## src/rtl/xmodem_loader.sv

```systemverilog
// XMODEM (8-bit checksum) receiver that streams 128-byte blocks into instruction memory.
// Define XMODEM_LOADER_TIMEOUT_EN to add the inactivity timeout (NAK + rewind after TIMEOUT_CYCLES idle cycles).
module xmodem_loader #(
    parameter int NB_UART_DATA    = 8,
    parameter int NB_INSTRUCTION  = 32,
    parameter int IMEM_ADDR_WIDTH = 7,
    parameter int TIMEOUT_CYCLES  = 10000000
) (
    input  logic                       clk,
    input  logic                       i_rst,
    input  logic                       i_en,
    input  logic [NB_UART_DATA-1:0]    i_uart_rx_data,
    input  logic                       i_uart_rx_done,
    output logic                       o_uart_rd,
    input  logic                       i_uart_tx_done,
    output logic                       o_uart_wr,
    output logic [NB_UART_DATA-1:0]    o_uart_wdata,
    output logic                       o_uart_tx_start,
    output logic                       o_imem_wr,
    output logic [IMEM_ADDR_WIDTH-1:0] o_imem_addr,
    output logic [NB_INSTRUCTION-1:0]  o_imem_data,
    output logic                       o_busy,
    output logic                       o_done
);

    localparam int BPW     = NB_INSTRUCTION / NB_UART_DATA;
    localparam int LOG_BPW = (BPW > 1) ? $clog2(BPW) : 1;
    localparam logic [NB_UART_DATA-1:0]    SOH    = NB_UART_DATA'(8'h01);
    localparam logic [NB_UART_DATA-1:0]    EOT    = NB_UART_DATA'(8'h04);
    localparam logic [NB_UART_DATA-1:0]    ACK    = NB_UART_DATA'(8'h06);
    localparam logic [NB_UART_DATA-1:0]    NAK    = NB_UART_DATA'(8'h15);
    localparam logic [NB_UART_DATA-1:0]    ONE_B  = NB_UART_DATA'(1'b1);
    localparam logic [IMEM_ADDR_WIDTH-1:0] ONE_A  = IMEM_ADDR_WIDTH'(1'b1);

    if (BPW < 2 || (NB_INSTRUCTION % NB_UART_DATA) != 0 || TIMEOUT_CYCLES < 1) begin : g_bad_params
        $error("xmodem_loader: unsupported parameter combination");
    end

    typedef enum logic [3:0] {
        ST_IDLE     = 4'd0,
        ST_BLK      = 4'd1,
        ST_BLK_N    = 4'd2,
        ST_DATA     = 4'd3,
        ST_CKSUM    = 4'd4,
        ST_TX_WR    = 4'd5,
        ST_TX_START = 4'd6,
        ST_TX_WAIT  = 4'd7,
        ST_DONE     = 4'd8
    } state_t;

    function automatic logic [NB_UART_DATA-1:0] cksum_add(input logic [NB_UART_DATA-1:0] sum,
                                                           input logic [NB_UART_DATA-1:0] data);
        return sum + data;
    endfunction

    state_t                       state_q, state_d;
    logic [NB_UART_DATA-1:0]      exp_q, exp_d, blk_q, blk_d, cks_q, cks_d, wdata_q, wdata_d;
    logic                         bad_q, bad_d, eot_q, eot_d, busy_q, busy_d, done_q, done_d;
    logic                         rd_q, rd_d, gap_q, gap_d, wr_q, wr_d, start_q, start_d;
    logic                         imem_wr_q, imem_wr_d;
    logic [7:0]                   cnt_q, cnt_d;
    logic [NB_INSTRUCTION-1:0]    word_q, word_d, imem_data_q, imem_data_d;
    logic [IMEM_ADDR_WIDTH-1:0]   addr_q, addr_d, base_q, base_d, prev_q, prev_d;
    logic [IMEM_ADDR_WIDTH-1:0]   imem_addr_q, imem_addr_d;
    logic                         take_s, cks_ok_s;
`ifdef XMODEM_LOADER_TIMEOUT_EN
    localparam int TMO_W = $clog2(TIMEOUT_CYCLES) + 1;
    logic [TMO_W-1:0]             tmo_q, tmo_d;
    logic                         tmo_arm_s;
`endif

    // A byte is accepted only in receive states and outside the pop/gap cycles of the previous byte.
    always_comb begin
        take_s = 1'b0;
        case (state_q)
            ST_IDLE, ST_BLK, ST_BLK_N, ST_DATA, ST_CKSUM:
                take_s = i_en & i_uart_rx_done & ~rd_q & ~gap_q;
            default: take_s = 1'b0;
        endcase
    end

    // Next-state, datapath and strobe computation; i_en low holds everything.
    always_comb begin
        state_d = state_q;  exp_d = exp_q;  blk_d = blk_q;  cks_d = cks_q;  wdata_d = wdata_q;
        bad_d = bad_q;  eot_d = eot_q;  busy_d = busy_q;  done_d = done_q;  cnt_d = cnt_q;
        rd_d = rd_q;  gap_d = gap_q;  wr_d = wr_q;  start_d = start_q;  imem_wr_d = imem_wr_q;
        word_d = word_q;  imem_data_d = imem_data_q;  imem_addr_d = imem_addr_q;
        addr_d = addr_q;  base_d = base_q;  prev_d = prev_q;
        cks_ok_s = (i_uart_rx_data == cks_q);
`ifdef XMODEM_LOADER_TIMEOUT_EN
        tmo_d = tmo_q;
        tmo_arm_s = 1'b0;
`endif
        if (i_en) begin
            rd_d = take_s;
            gap_d = rd_q;
            wr_d = 1'b0;
            start_d = 1'b0;
            imem_wr_d = 1'b0;
            case (state_q)
                ST_IDLE: begin
                    if (take_s && i_uart_rx_data == SOH) begin
                        state_d = ST_BLK;
                        cks_d = '0;
                        cnt_d = 8'd0;
                        bad_d = 1'b0;
                        busy_d = 1'b1;
                    end else if (take_s && i_uart_rx_data == EOT) begin
                        state_d = ST_TX_WR;
                        wr_d = 1'b1;
                        wdata_d = ACK;
                        eot_d = 1'b1;
                    end else begin
                        state_d = ST_IDLE;
                    end
                end
                ST_BLK: begin
                    if (take_s) begin
                        // A repeat of the last accepted block overwrites that block's own words.
                        blk_d = i_uart_rx_data;
                        addr_d = (i_uart_rx_data == exp_q - ONE_B) ? prev_q : base_q;
                        state_d = ST_BLK_N;
                    end else begin
                        state_d = ST_BLK;
                    end
                end
                ST_BLK_N: begin
                    if (take_s) begin
                        bad_d = (i_uart_rx_data != ~blk_q);
                        state_d = ST_DATA;
                    end else begin
                        state_d = ST_BLK_N;
                    end
                end
                ST_DATA: begin
                    if (take_s) begin
                        cks_d = cksum_add(cks_q, i_uart_rx_data);
                        word_d = {i_uart_rx_data, word_q[NB_INSTRUCTION-1:NB_UART_DATA]};
                        cnt_d = cnt_q + 8'd1;
                        if (cnt_q[LOG_BPW-1:0] == LOG_BPW'(BPW - 1)) begin
                            imem_wr_d = 1'b1;
                            imem_addr_d = addr_q;
                            imem_data_d = {i_uart_rx_data, word_q[NB_INSTRUCTION-1:NB_UART_DATA]};
                            addr_d = addr_q + ONE_A;
                        end else begin
                            imem_wr_d = 1'b0;
                        end
                        state_d = (cnt_q == 8'd127) ? ST_CKSUM : ST_DATA;
                    end else begin
                        state_d = ST_DATA;
                    end
                end
                ST_CKSUM: begin
                    if (take_s) begin
                        state_d = ST_TX_WR;
                        wr_d = 1'b1;
                        if (cks_ok_s && !bad_q && blk_q == exp_q) begin
                            wdata_d = ACK;
                            exp_d = exp_q + ONE_B;
                            prev_d = base_q;
                            base_d = addr_q;
                        end else if (cks_ok_s && !bad_q && blk_q == exp_q - ONE_B) begin
                            wdata_d = ACK;
                            addr_d = base_q;
                        end else begin
                            wdata_d = NAK;
                            addr_d = base_q;
                        end
                    end else begin
                        state_d = ST_CKSUM;
                    end
                end
                ST_TX_WR: begin
                    state_d = ST_TX_START;
                    start_d = 1'b1;
                end
                ST_TX_START: state_d = ST_TX_WAIT;
                ST_TX_WAIT: begin
                    if (i_uart_tx_done && eot_q) begin
                        state_d = ST_DONE;
                        done_d = 1'b1;
                        busy_d = 1'b0;
                    end else if (i_uart_tx_done) begin
                        state_d = ST_IDLE;
                    end else begin
                        state_d = ST_TX_WAIT;
                    end
                end
                ST_DONE: state_d = ST_DONE;
                default: state_d = ST_IDLE;
            endcase
`ifdef XMODEM_LOADER_TIMEOUT_EN
            case (state_q)
                ST_BLK, ST_BLK_N, ST_DATA, ST_CKSUM: tmo_arm_s = 1'b1;
                ST_IDLE:                             tmo_arm_s = busy_q;
                default:                             tmo_arm_s = 1'b0;
            endcase
            if (!tmo_arm_s || take_s) begin
                tmo_d = '0;
            end else if (tmo_q == TMO_W'(TIMEOUT_CYCLES - 1)) begin
                tmo_d = '0;
                state_d = ST_TX_WR;
                wr_d = 1'b1;
                wdata_d = NAK;
                addr_d = base_q;
            end else begin
                tmo_d = tmo_q + TMO_W'(1);
            end
`endif
        end else begin
            state_d = state_q;
        end
    end

    // State and registered outputs; reset abandons any block or reply in progress.
    always_ff @(posedge clk or posedge i_rst) begin
        if (i_rst) begin
            state_q <= ST_IDLE;  exp_q <= ONE_B;  blk_q <= '0;  cks_q <= '0;  wdata_q <= '0;
            bad_q <= 1'b0;  eot_q <= 1'b0;  busy_q <= 1'b0;  done_q <= 1'b0;  cnt_q <= 8'd0;
            rd_q <= 1'b0;  gap_q <= 1'b0;  wr_q <= 1'b0;  start_q <= 1'b0;  imem_wr_q <= 1'b0;
            word_q <= '0;  imem_data_q <= '0;  imem_addr_q <= '0;
            addr_q <= '0;  base_q <= '0;  prev_q <= '0;
`ifdef XMODEM_LOADER_TIMEOUT_EN
            tmo_q <= '0;
`endif
        end else begin
            state_q <= state_d;  exp_q <= exp_d;  blk_q <= blk_d;  cks_q <= cks_d;  wdata_q <= wdata_d;
            bad_q <= bad_d;  eot_q <= eot_d;  busy_q <= busy_d;  done_q <= done_d;  cnt_q <= cnt_d;
            rd_q <= rd_d;  gap_q <= gap_d;  wr_q <= wr_d;  start_q <= start_d;  imem_wr_q <= imem_wr_d;
            word_q <= word_d;  imem_data_q <= imem_data_d;  imem_addr_q <= imem_addr_d;
            addr_q <= addr_d;  base_q <= base_d;  prev_q <= prev_d;
`ifdef XMODEM_LOADER_TIMEOUT_EN
            tmo_q <= tmo_d;
`endif
        end
    end

    assign o_uart_rd       = rd_q & i_en;
    assign o_uart_wr       = wr_q & i_en;
    assign o_uart_tx_start = start_q & i_en;
    assign o_imem_wr       = imem_wr_q & i_en;
    assign o_uart_wdata    = wdata_q;
    assign o_imem_addr     = imem_addr_q;
    assign o_imem_data     = imem_data_q;
    assign o_busy          = busy_q;
    assign o_done          = done_q;

endmodule
```

## config.mk

```make
export PLATFORM = asap7
export DESIGN_NAME = xmodem_loader
export DESIGN_NICKNAME = d
export VERILOG_FILES = /design/src/rtl/xmodem_loader.sv
export SDC_FILE = /design/constraint.sdc
export NUM_CORES = 1
export LEC_CHECK = 0
export ABC_AREA = 1
export BUFFER_PORTS_ARGS = -buffer_cell BUFx2_ASAP7_75t_R
export CORE_AREA = 2.5 2.5 20.2 16
export CORNER = WC
export DETAILED_ROUTE_END_ITERATION = 8
export DIE_AREA = 0 0 22.7 18.5
export MAX_ROUTING_LAYER = M5
export PLACE_DENSITY = 0.81
export SLEW_MARGIN = 15
export SYNTH_ARGS = -nofsm -noshare
export SYNTH_HDL_FRONTEND = slang
export SYNTH_SLANG_ARGS = --single-unit
```

## constraint.sdc

```tcl
# times in ps, capacitances in fF
create_clock -name clk -period 890 [get_ports clk]
set_input_delay 44.5 -clock clk [delete_from_list [all_inputs] [get_ports clk]]
set_output_delay 44.5 -clock clk [all_outputs]
set_load 2 [all_outputs]
```

# ---- Word level (Yosys, flattened, before mapping)
# Index checks and enable logic that the tools add are counted.
dict set report totals {
  regBits 145
  inputBits 13
  output_inout_bits 53
  wordCells 132
}
dict set report op_classes {
  add_sub_neg 5
  eq_ne 26
  mux 43
  n_bitwise 11
  reduce_logical 26
}
# cell count
set ops {}
lappend ops {{two-way mux 8 bit} 6}
lappend ops {{one-hot mux 8 bit (2 select lines)} 3}
lappend ops {{two-way mux 7 bit} 6}
lappend ops {{one-hot mux 4 bit (9 select lines)} 1}
lappend ops {{== test 8 bit} 4}
lappend ops {{AND reduction 4 bit} 6}
lappend ops {{one-hot mux 7 bit (3 select lines)} 1}
lappend ops {{inequality test 2 bit, second input constant} 9}
lappend ops {{adder 8 x 1 -> 8 bit, second input constant} 2}
lappend ops {{== test 4 x 3 -> 1 bit, second input constant} 4}
lappend ops {{two-way mux 3 bit} 5}
lappend ops {{two-way mux 1 bit} 14}
lappend ops {{AND reduction 3 bit} 4}
lappend ops {{two-way mux 5 bit} 2}
lappend ops {{adder 8 bit} 1}
lappend ops {{== test 4 x 2 -> 1 bit, second input constant} 2}
lappend ops {{== test 8 x 1 -> 1 bit, second input constant} 1}
lappend ops {{== test 8 x 3 -> 1 bit, second input constant} 1}
lappend ops {{== test 8 x 7 -> 1 bit, second input constant} 1}
lappend ops {{inequality test 8 bit} 1}
lappend ops {{inverter 8 bit} 1}
lappend ops {{nonzero test 2 bit} 4}
lappend ops {{subtractor 8 x 1 -> 8 bit, second input constant} 1}
lappend ops {{adder 7 x 1 -> 7 bit, second input constant} 1}
lappend ops {{other kinds (15)} 30}

# ---- Logic depth before layout (Yosys ltp)
# Gate-level depths: netlist (run 1).
dict set report logic_depth {
  ltp_word 8
  mapped_depth 13
  depth_no_buf 12
}

# ---- Least setup slack after synthesis (run 1)
# OpenSTA, ideal clock, no wires.
dict set report synth_timing {
  kind {reg2reg}
  start {reg exp_q[1]}
  end {reg addr_q[0]}
  setup_time_ps 36.2
  t_arrival_ps 454.8
  required_ps 853.8
  slack_ps 399.1
  path_stages_with_launch 10
  period_less_slack_ps 490.9
  cell_sequence {DFFASRHQNx1 -> NAND2x2 -> NOR2x2 -> XOR2x2 -> XOR2x2 -> NAND2x2 -> INVx6 -> AOI21x1 -> OAI21x1 -> AOI21x1}
}
dict set report synth_via {
  elab_chain_cells 5
}
# element line_no
set synth_lines {}
lappend synth_lines {{from (decl)} 57} ;# logic [NB_UART_DATA-1:0] exp_q, exp_d, blk_q, blk_d, cks_q, cks_d, wdata_q, wdata_d;
lappend synth_lines {{from (signal assigned)} 227} ;# state_q <= state_d; exp_q <= exp_d; blk_q <= blk_d; cks_q <= cks_d; wdata_q <= wdata_d;
lappend synth_lines {{subtractor 8 x 1 -> 8 bit / == test 8 bit (equally long branches)} {121, 157}}
lappend synth_lines {{== test 8 bit / logical AND 1 bit (equally long branches)} {121, 157}}
lappend synth_lines {{two-way mux 7 bit (on tied branches) (2 in a row)} n/a}
lappend synth_lines {{one-hot mux 7 bit (3 select lines) *} 100} ;# case (state_q)
lappend synth_lines {{to (signal assigned)} 231} ;# addr_q <= addr_d; base_q <= base_d; prev_q <= prev_d;
lappend synth_lines {{to (decl)} 63} ;# logic [IMEM_ADDR_WIDTH-1:0] addr_q, addr_d, base_q, base_d, prev_q, prev_d;
# Mark *: on every way between the ends. The rest lies on a longest branch, timed or not. The select of a mux whose other input is x is not followed.
# A chain may end at the register's enable or synchronous reset.

# ---- Worst setup path in the final report (run 1)
dict set report layout_timing {
  start {reg state_q[0]}
  end {reg imem_addr_q[0], in the netlist o_imem_addr[0]}
}
dict set report layout_via {
  elab_chain_cells 4
}
# element line_no
set layout_lines {}
lappend layout_lines {{from (decl)} 56} ;# state_t state_q, state_d;
lappend layout_lines {{from (signal assigned)} 227}
lappend layout_lines {{== test 4 x 3 -> 1 bit, or another cell as far along} 75} ;# case (state_q)
lappend layout_lines {{OR reduction 5 bit} 75}
lappend layout_lines {{two-way mux 1 bit} 75}
lappend layout_lines {{AND reduction 4 bit (no source line) *} n/a}
lappend layout_lines {{to (signal assigned)} 230} ;# word_q <= word_d; imem_data_q <= imem_data_d; imem_addr_q <= imem_addr_d;
lappend layout_lines {{to (decl)} 64} ;# logic [IMEM_ADDR_WIDTH-1:0] imem_addr_q, imem_addr_d;
# Mark *: on every way between the ends. The rest lies on a longest branch, timed or not.

==> results of run 1 <==
layer usage:
| metal | vias up | global-route usage, % |
|---|---|---|
| M1 | 2944 | - |
| M2 | 4192 | 16.9 |
| M3 | 512 | 11.8 |
| M4 | 66 | 2.68 |
| M5 | 0 | 1.38 |
| M6 | 0 | - |
| M7 | - | - |
sequential cells by signal (all words and copies together), names as in the netlist:
register	count
o_imem_data	32
word_q	24
blk_q	8
cks_q	8
cnt_q	8
exp_q	8
addr_q	7
base_q	7
o_imem_addr	7
prev_q	7
state_q	4
o_uart_wdata	3
bad_q	1
eot_q	1
gap_q	1
imem_wr_q	1
o_busy	1
o_done	1
rd_q	1
start_q	1
wr_q	1
power groups by stage:
stage | Clock, mW | Sequential [mW] | Combinational [mW]
after floorplan | 0 | 0.231 | 0.238
after global placement | 0 | 0.235 | 0.278
after detailed placement | 0 | 0.235 | 0.280
after CTS | 0.137 | 0.233 | 0.283
after global routing | 0.143 | 0.236 | 0.298
final | 0.136 | 0.233 | 0.282
layout by cell type (no fill, tap or decap), types with 4 or more instances in the layout:
master,n
AND3x1,56
INVx3,5
XOR2x2,28
NOR2x1,102
XNOR2x2,8
BUFx2,85
OAI21x1,33
NAND2x2,6
OA21x2,9
AO21x2,8
NAND3x1,9
TIEHIx1,132
DFFASRHQNx1,132
INVx1,137
TIELOx1,4
NAND2x1,33
INVx4,6
AND4x1,4
AOI21x1,31
BUFx10,17
NOR3x1,14
AO21x1,94
OR3x1,8
INVx2,6
OAI22x1,11
AND2x2,34
AO22x1,7
NOR2x2,5
logic make-up (layout without fill, tap and decap cells):
logic type / after synthesis / after routing / synth area share (%)
flip-flops: 132 / 132 / 43.1
other: 2 / 136 / 0.0754
AND/OR/NAND/NOR: 282 / 282 / 23.8
buffers and inverters: 192 / 268 / 9.18
AO/OA/AOI/OAI: 199 / 199 / 17.9
XOR/XNOR: 39 / 39 / 5.43
adder cells (fa/ha/maj): 3 / 3 / 0.528
layout make-up:
| cell class | count | area, um2 |
|---|---|---|
| well taps | 98 | 2.86 |
| inverters | 148 | 6.79 |
| clock inverters | 13 | 1.41 |
| flip-flops and latches | 132 | 50.0 |
| multi-input cells | 523 | 55.3 |
| clock buffers | 19 | 3.75 |
| fillers | 1184 | 101 |
| tie cells | 136 | 5.95 |
| repair buffers | 88 | 6.49 |
worst paths after layout:
| check | from | to | cells after the start |
|---|---|---|---|
| setup / recovery | state_q[0]$_DFFE_PP0P_ | o_imem_addr[0]$_DFFE_PP0P_ | 6 |
| hold / removal | i_uart_rx_data[3] | word_q[27]$_DFFE_PP0P_ | 3 |
| setup reg to reg | state_q[0]$_DFFE_PP0P_ | o_imem_addr[0]$_DFFE_PP0P_ | 6 |
| hold reg to reg | cnt_q[3]$_DFFE_PP0P_ | cnt_q[3]$_DFFE_PP0P_ | 1 |
| max in group asynchronous | i_rst | cnt_q[4]$_DFFE_PP0P_ | 5 |
| min in group asynchronous | i_rst | o_imem_data[3]$_DFFE_PP0P_ | 4 |
per-stage QoR:
step / total power [mW] / worst slack, ps / instances / area [um2]
2_1_floorplan: 0.469 / 42.9 / 983 / 122
3_3_place_gp: 0.512 / 292 / 1104 / 126
3_5_place_dp: 0.515 / 285 / 1104 / 126
4_1_cts: 0.653 / 279 / 1156 / 132
5_1_grt: 0.677 / 252 / 1157 / 133
6_report: 0.651 / 266 / 1157 / 133
worst max-delay path, cell delays in order (launching register included):
cell and delay, ps:
DFFASRHQNx1 111, INVx1 48, NAND3x1 110, NOR2x1 139
BUFx5 109, AND3x1 42, AO21x1 34
==> metrics, run 1 <==
status=finished clean; CP endpoint kind=flop; DIE AREA=420 um2; Detail Placement HPWL=1680 um; pwr/cell area=4910 nW/um2; Max Used Layer=M5; CTS resizes=0; Gate Count Post-Synth=849; fin util=56.7%; final cycle utilization of the critical path=70.1%; syn_area_per_cell=0.137 um2; Logic pwr share=43.3%; H-tree levels=4; Die X-Extent=22.7 um; CP Launch Type=flop; DR vias/cell=6.67; Post-CTS Hold Buffers=20; Final TNS setup=0 ps; Clock Sinks=132; DRT antenna net count=0; antenna cells=0; Switching Power=0.254 mW; chip height=18.5 um; WS Path Type=flop to flop; Internal=0.396 mW; Clock Latency Late Sink=127 ps; GRT overflow=0; CP max FO=44; area leader, netlist=DFFASRHQNx1; Area Overhead vs Synth=14.2%; count leader, synth=INVx1; drt drc=0; Port Buffers=61; fmax=1600 MHz; Total Wirelength=2300 um; largest net degree at the start of global routing=61; Core Area=234 um2; RSZ-0062 raised after global routing=no; routed wire length per instance=1.99 um; CTS tree=done; starting density of the core=49.7%; Slew Viols, Final=0; post-synthesis async set-or-reset flop share=100%; vias in the first global route=7066; clock root cell=BUFx4; DR iter-0 viols=183; Main synth FF type=DFFASRHQNx1; M4 WL=316 um; Routability Congestion=0.641; largest cells by area after synthesis=DFFASRHQNx1, NOR2x1, AO21x1; register bit total from synthesis=132; Post-CTS Setup Inserts=0; Tightest Pin Transition=241 ps; routed length on M3=1030 um; YS warnings=1; clock share of power=20.9%; skew final=7.96 ps; sequential cell fraction of total power=35.8%; crit path time final=624 ps; first-pass GRT wire length=3660 um; Synth cell types=45; # setup viols final=0; Min Hold Slack=5.38 ps; maximum buffer depth of the clock tree=2; first-pass iteration count of the detailed router=4; Static Leak=1280 nW; Final Hold Fails=0; Critical Path RT=1003 ps; Post-synth top cells=INVx1, DFFASRHQNx1, NOR2x1; Hold Path Class=input port to flop; Slew headroom=24.6%; peak supply drop=1710 uV; Sw Ratio=39.0%; max_cap viols=0; Worst-path clk slew=23 ps; FF-to-FF setup slack=266 ps; Synth Cell Area=116 um2; Seq/Total Area, Yosys=43.1%; Rows=49; TritonCTS buffer count=17; Layout Nets=1062; GRT Total Usage=8.68%; vias=7714; share of cells above drive strength 1=22.4%; WL M2=904 um; Ports=66; crit path DAT=738 ps; top-area cell type share of the netlist area=43.1%
No activity file was read; power rests on OpenSTA's default activity.
==> inputs of run 2 (changes only) <==
- PLACE_DENSITY: 0.81 -> 0.83
- clock period: 890 -> 520 ps (I/O delays scaled with it)
==> run 2 against run 1 <==
Sequential cell count did not move. Sequential share of layout area down 0.73 points. Clock power is 65% higher. Final area grew 2.0%. Count of clock-buffer cells in the layout down 1. Register-to-register slack worse by 250 ps.
==> metrics, run 2 (synthesis results as in run 1) <==
status=finished clean; Routability Congestion=0.639; Static Leak=1340 nW; Max Used Layer=M5; drt drc=0; peak supply drop=3390 uV; CP endpoint kind=flop; Min Hold Slack=8.55 ps; maximum buffer depth of the clock tree=2; DR vias/cell=6.69; crit path time final=509 ps; clock root cell=BUFx4; routed length on M3=1070 um; Worst Setup SP=exp_q[0]$_DFFE_PP1P_; chip height=18.5 um; multi-input logic area=55.3 um2; Ports=66; Clock Sinks=132; DP Area=128 um2; Slew Viols, Final=0; Die X-Extent=22.7 um; first-pass GRT wire length=3720 um; CP Launch Type=flop; commonest non-fill, non-tap cell in the layout=INVx1; first-pass iteration count of the detailed router=4; DR iter-0 viols=178; max reg flops=32; GRT Total Usage=8.89%; Area Overhead vs Synth=16.5%; CP Cell Sequence=NAND2x2 > NOR2x2 > XOR2x2 > XOR2x2 > NAND2x2 > BUFx3 > NOR3x1 > OAI21x1 > AOI21x1; most frequent cells in the layout=INVx1, DFFASRHQNx1, TIEHIx1; crit path DAT=601 ps; r2r startpoint=exp_q[0]$_DFFE_PP1P_; Min-Delay Path Depth=4; share of cells above drive strength 1=25.0%; Tightest Pin Transition=243 ps; TritonCTS buffer count=17; Rows=49; Critical Path RT=613 ps; final cycle utilization of the critical path=97.8%; Critical Path End=addr_q[4]$_DFFE_PP0P_; Port Buffers=61; Detail Placement HPWL=1770 um; Seq. cell area=50.0 um2; DRT antenna net count=0; vias in the first global route=7126; antenna cells=0; starting density of the core=49.7%; Worst-path clk slew=23 ps; placed insts=1131; CP max FO=8; R2R Path End=addr_q[4]$_DFFE_PP0P_; GRT overflow=0; Final Hold Fails=0; M4 WL=329 um; crit-path max cell delay=127 ps; WL M2=895 um; design area=135 um2; fmax=1970 MHz; Hold Path Class=input port to flop; Layout Nets=1098; r2r worst-path depth=9; Total Wirelength=2350 um; largest net degree at the start of global routing=70; fin util=57.9%; Fillers=1163; Clock Latency Late Sink=127 ps; Crit-path slowest cell=DFFASRHQNx1; # setup viols final=0; max_cap viols=0; pwr/cell area=8230 nW/um2; vias=7984; routed wire length per instance=1.97 um; FF-to-FF setup slack=11 ps; Slew headroom=24.2%; Core Area=234 um2; WS Path Type=flop to flop; skew final=8.21 ps; H-tree levels=4; fin cells=1193; CTS tree=done; DIE AREA=420 um2
## run 2: cell count changes in the layout (fill, tap and decap cells not counted), sizes merged
| cell | delta |
|---|---|
| INV | +1 |
| BUF | +35 |
## run 2: layout make-up
class / instances / share of cell area [%]
clock buffers: 18 / 2.55
clock inverters: 14 / 1.11
inverters: 148 / 5.04
multi-input cells: 523 / 40.9
flip-flops and latches: 132 / 37.0
well taps: 98 / 2.11
tie cells: 136 / 4.40
repair buffers: 124 / 6.88
## run 2: how the worst min path moves through the flow
stage / from / endpoint
after floorplan: i_uart_rx_data[2] / word_q[26]$_DFFE_PP0P_
after global placement: o_uart_wdata[2]$_DFFE_PP0P_ / o_uart_wdata[2]$_DFFE_PP0P_
after detailed placement: i_rst / o_imem_data[5]$_DFFE_PP0P_
after CTS: i_uart_rx_data[0] / o_imem_data[24]$_DFFE_PP0P_
after global routing: i_uart_rx_data[5] / word_q[29]$_DFFE_PP0P_
final: i_uart_rx_data[5] / blk_q[5]$_DFFE_PP0P_
## run 2: stage by stage
stage	TNS [ps]	setup WS, ps	total power, mW
floorplan	0	29.1	0.801
global placement	0	19.2	0.882
detailed placement	0	10.4	0.889
CTS	0	6.85	1.12
global route	-0.146	-0.146	1.16
finish	0	11.4	1.11
## run 2: timing repair
item | in CTS | in global routing
endpoints found under the hold margin | 100 | 2
hold buffers | 24 | 2
setup buffers | 0 | 4
endpoints found under the setup margin | 0 | 18
resized for setup | 0 | 2
## run 2: layer usage
metal  GRT usage [%]  up-vias
M7                 -        -
M6                 -        0
M5              1.61        0
M4              2.51       67
M3              12.3      585
M2              17.1     4316
M1                 -     3016
## run 2: critical path, delay by kind of cell (launching register included)
| kind | cells | cell delay [ps] |
|---|---|---|
| buffers and inverters | 1 | 48 |
| flip-flops | 1 | 127 |
| XOR/XNOR | 2 | 101 |
| AND/OR/NAND/NOR | 4 | 156 |
| AO/OA/AOI/OAI | 2 | 39 |
## run 2: where the power goes
group / switching, mW / internal [mW]
sequential: 0.0581 / 0.338
combinational: 0.274 / 0.217
clock: 0.105 / 0.119
total: 0.436 / 0.674
==> inputs of run 3 (changes only) <==
- BUFFER_PORTS_ARGS: -buffer_cell BUFx2_ASAP7_75t_R -> unset
- DONT_BUFFER_PORTS: unset -> 1
- PLACE_DENSITY: 0.83 -> 0.81
==> run 3 against run 2 <==
Hold slack worse by 5.4 ps. Final area down 1.1%. Via count down 0.41%. Global-route usage up 0.40 points. Clock power up 8%. Worst setup slack better by 4.2 ps. Highest routed layer unchanged.
==> metrics, run 3 (synthesis results as in run 1) <==
Total Wirelength=2420 um; # setup viols final=0; Critical Path RT=611 ps; skew final=8.27 ps; Tightest Pin Transition=178 ps; FF-to-FF setup slack=16 ps; largest net degree at the start of global routing=66; peak supply drop=2930 uV; CTS tree=done; post-route setup slack=15.6 ps; Final Hold Fails=0; vias=7951; DR vias/cell=6.86; multi-input logic area=55.3 um2; drt drc=0; most frequent cells in the layout=INVx1, DFFASRHQNx1, TIEHIx1; Routability Congestion=0.619; Hold Path Class=input port to flop; status=finished clean; starting density of the core=49.7%; Ports=66; antenna cells=0; Slew headroom=44.5%; CP endpoint kind=flop; crit path DAT=595 ps; Detail Placement HPWL=1750 um; vias in the first global route=7089; CP bufs+invs=1; clock root cell=BUFx4; first-pass GRT wire length=3840 um; Hold EP=state_q[1]$_DFFE_PP0P_; pwr/cell area=8300 nW/um2; RSZ-0062 raised after global routing=no; GRT overflow=0; crit-path max cell delay=121 ps; TritonCTS buffer count=17; r2r startpoint=exp_q[1]$_DFFE_PP0P_; CP max FO=8; Crit path max-delay family=simple AND/OR/NAND/NOR gates; Slew Viols, Final=0; Layout Nets=1064; Area Overhead vs Synth=15.2%; first-pass iteration count of the detailed router=4; Core Area=234 um2; fmax=1980 MHz; Worst Hold Launch=i_uart_tx_done; commonest non-fill, non-tap cell in the layout=INVx1; max reg flops=32; H-tree levels=4; share of cells above drive strength 1=22.7%; Seq. cell area=50.0 um2; Die X-Extent=22.7 um; WS Path Type=flop to flop; Port Buffers=0; DRT antenna net count=0; R2R Path End=addr_q[0]$_DFFE_PP0P_; Worst-path clk slew=23 ps; Clock Latency Late Sink=127 ps; pre-CTS WS=8.08 ps; Rows=49; Fillers=1136; Min-Delay Path Depth=6; chip height=18.5 um; CP Launch Type=flop; routed wire length per instance=2.09 um; Clock Sinks=132; crit path time final=504 ps; r2r worst-path depth=9; Pwr Total=1.11 mW; max_cap viols=0; DR iter-0 viols=211; GRT Total Usage=9.28%; Final TNS setup=0 ps; maximum buffer depth of the clock tree=2; Crit-path slowest cell=DFFASRHQNx1; CP Cell Sequence=NAND2x2 > NOR2x2 > XOR2x2 > XOR2x2 > NAND2x2 > INVx6 > AOI21x1 > OAI21x1 > AOI21x1; final cycle utilization of the critical path=97.0%; Static Leak=1330 nW; DIE AREA=420 um2
[run 3: changes by cell type in the layout (fill, tap and decap cells not counted)]
cell          before  now
BUFx10            16   20
BUFx2            115   75
BUFx3              7    4
BUFx5              2    1
BUFx6f             1   10
BUFx8              0    2
CKINVDCx6p67       1    0
INVx4              6    2
INVx5              3    4
INVx6              3    2
NAND2x1           33   32
NAND2x2            6    7
[run 3: power breakdown]
group          leakage (nW)  switching [mW]  total, mW  internal (mW)
Combinational           926           0.269      0.470          0.201
Clock                   103          0.0984      0.243          0.145
Sequential              305          0.0587      0.397          0.338
Total                  1330           0.426       1.11          0.683
[run 3: area by class of cell]
class / count / area share (%)
multi-input combinational: 523 / 41.4
clock inverter: 9 / 0.589
tie: 136 / 4.45
clock buffer: 23 / 3.31
sequential: 132 / 37.4
tap: 98 / 2.14
inverter: 148 / 5.09
timing repair buffer: 90 / 5.60
[run 3: per-stage QoR]
stage	hold WS, ps	area [um2]	cells	utilization, %
after floorplan	36.6	122	983	-
after CTS	0.320	133	1155	57.0
after global placement	21.6	124	1075	53.3
after detailed placement	22.3	124	1075	53.3
after global routing	0.286	134	1159	57.2
final	3.18	134	1159	57.2
[run 3: worst max-delay path by stage]
stage,end,depth (start not counted),from
global placement,addr_q[4]$_DFFE_PP0P_,10,exp_q[0]$_DFFE_PP1P_
floorplan,addr_q[0]$_DFFE_PP0P_,9,exp_q[1]$_DFFE_PP0P_
finish,addr_q[0]$_DFFE_PP0P_,9,exp_q[1]$_DFFE_PP0P_
global route,addr_q[0]$_DFFE_PP0P_,11,exp_q[1]$_DFFE_PP0P_
detailed placement,cnt_q[1]$_DFFE_PP0P_,10,state_q[2]$_DFFE_PP0P_
CTS,cnt_q[1]$_DFFE_PP0P_,10,state_q[2]$_DFFE_PP0P_
[run 3: repair_timing]
item,4_1_cts,5_1_grt
setup buffers,0,3
hold endpoints to repair,111,2
hold buffers,48,1
endpoints found under the setup margin,0,23
[run 3: tightest hold or removal path, stage by stage]
cell and delay, ps:
INVx1 8, OAI21x1 19, INVx1 9, OR3x1 48, NOR3x1 21, AOI22x1 18
[run 3: per-layer routing]
layer  GRT usage [%]  vias to the layer above  routed length (um)  share of wire, %
M1                 -                     2947                   -                 -
M2              17.8                     4365                 900                37
M6                 -                        0                   0                 0
M4              3.26                       60                 379                16
M5              1.40                        0                  63               2.6
M7                 -                        -                   0                 0
M3              12.6                      579                1080                45
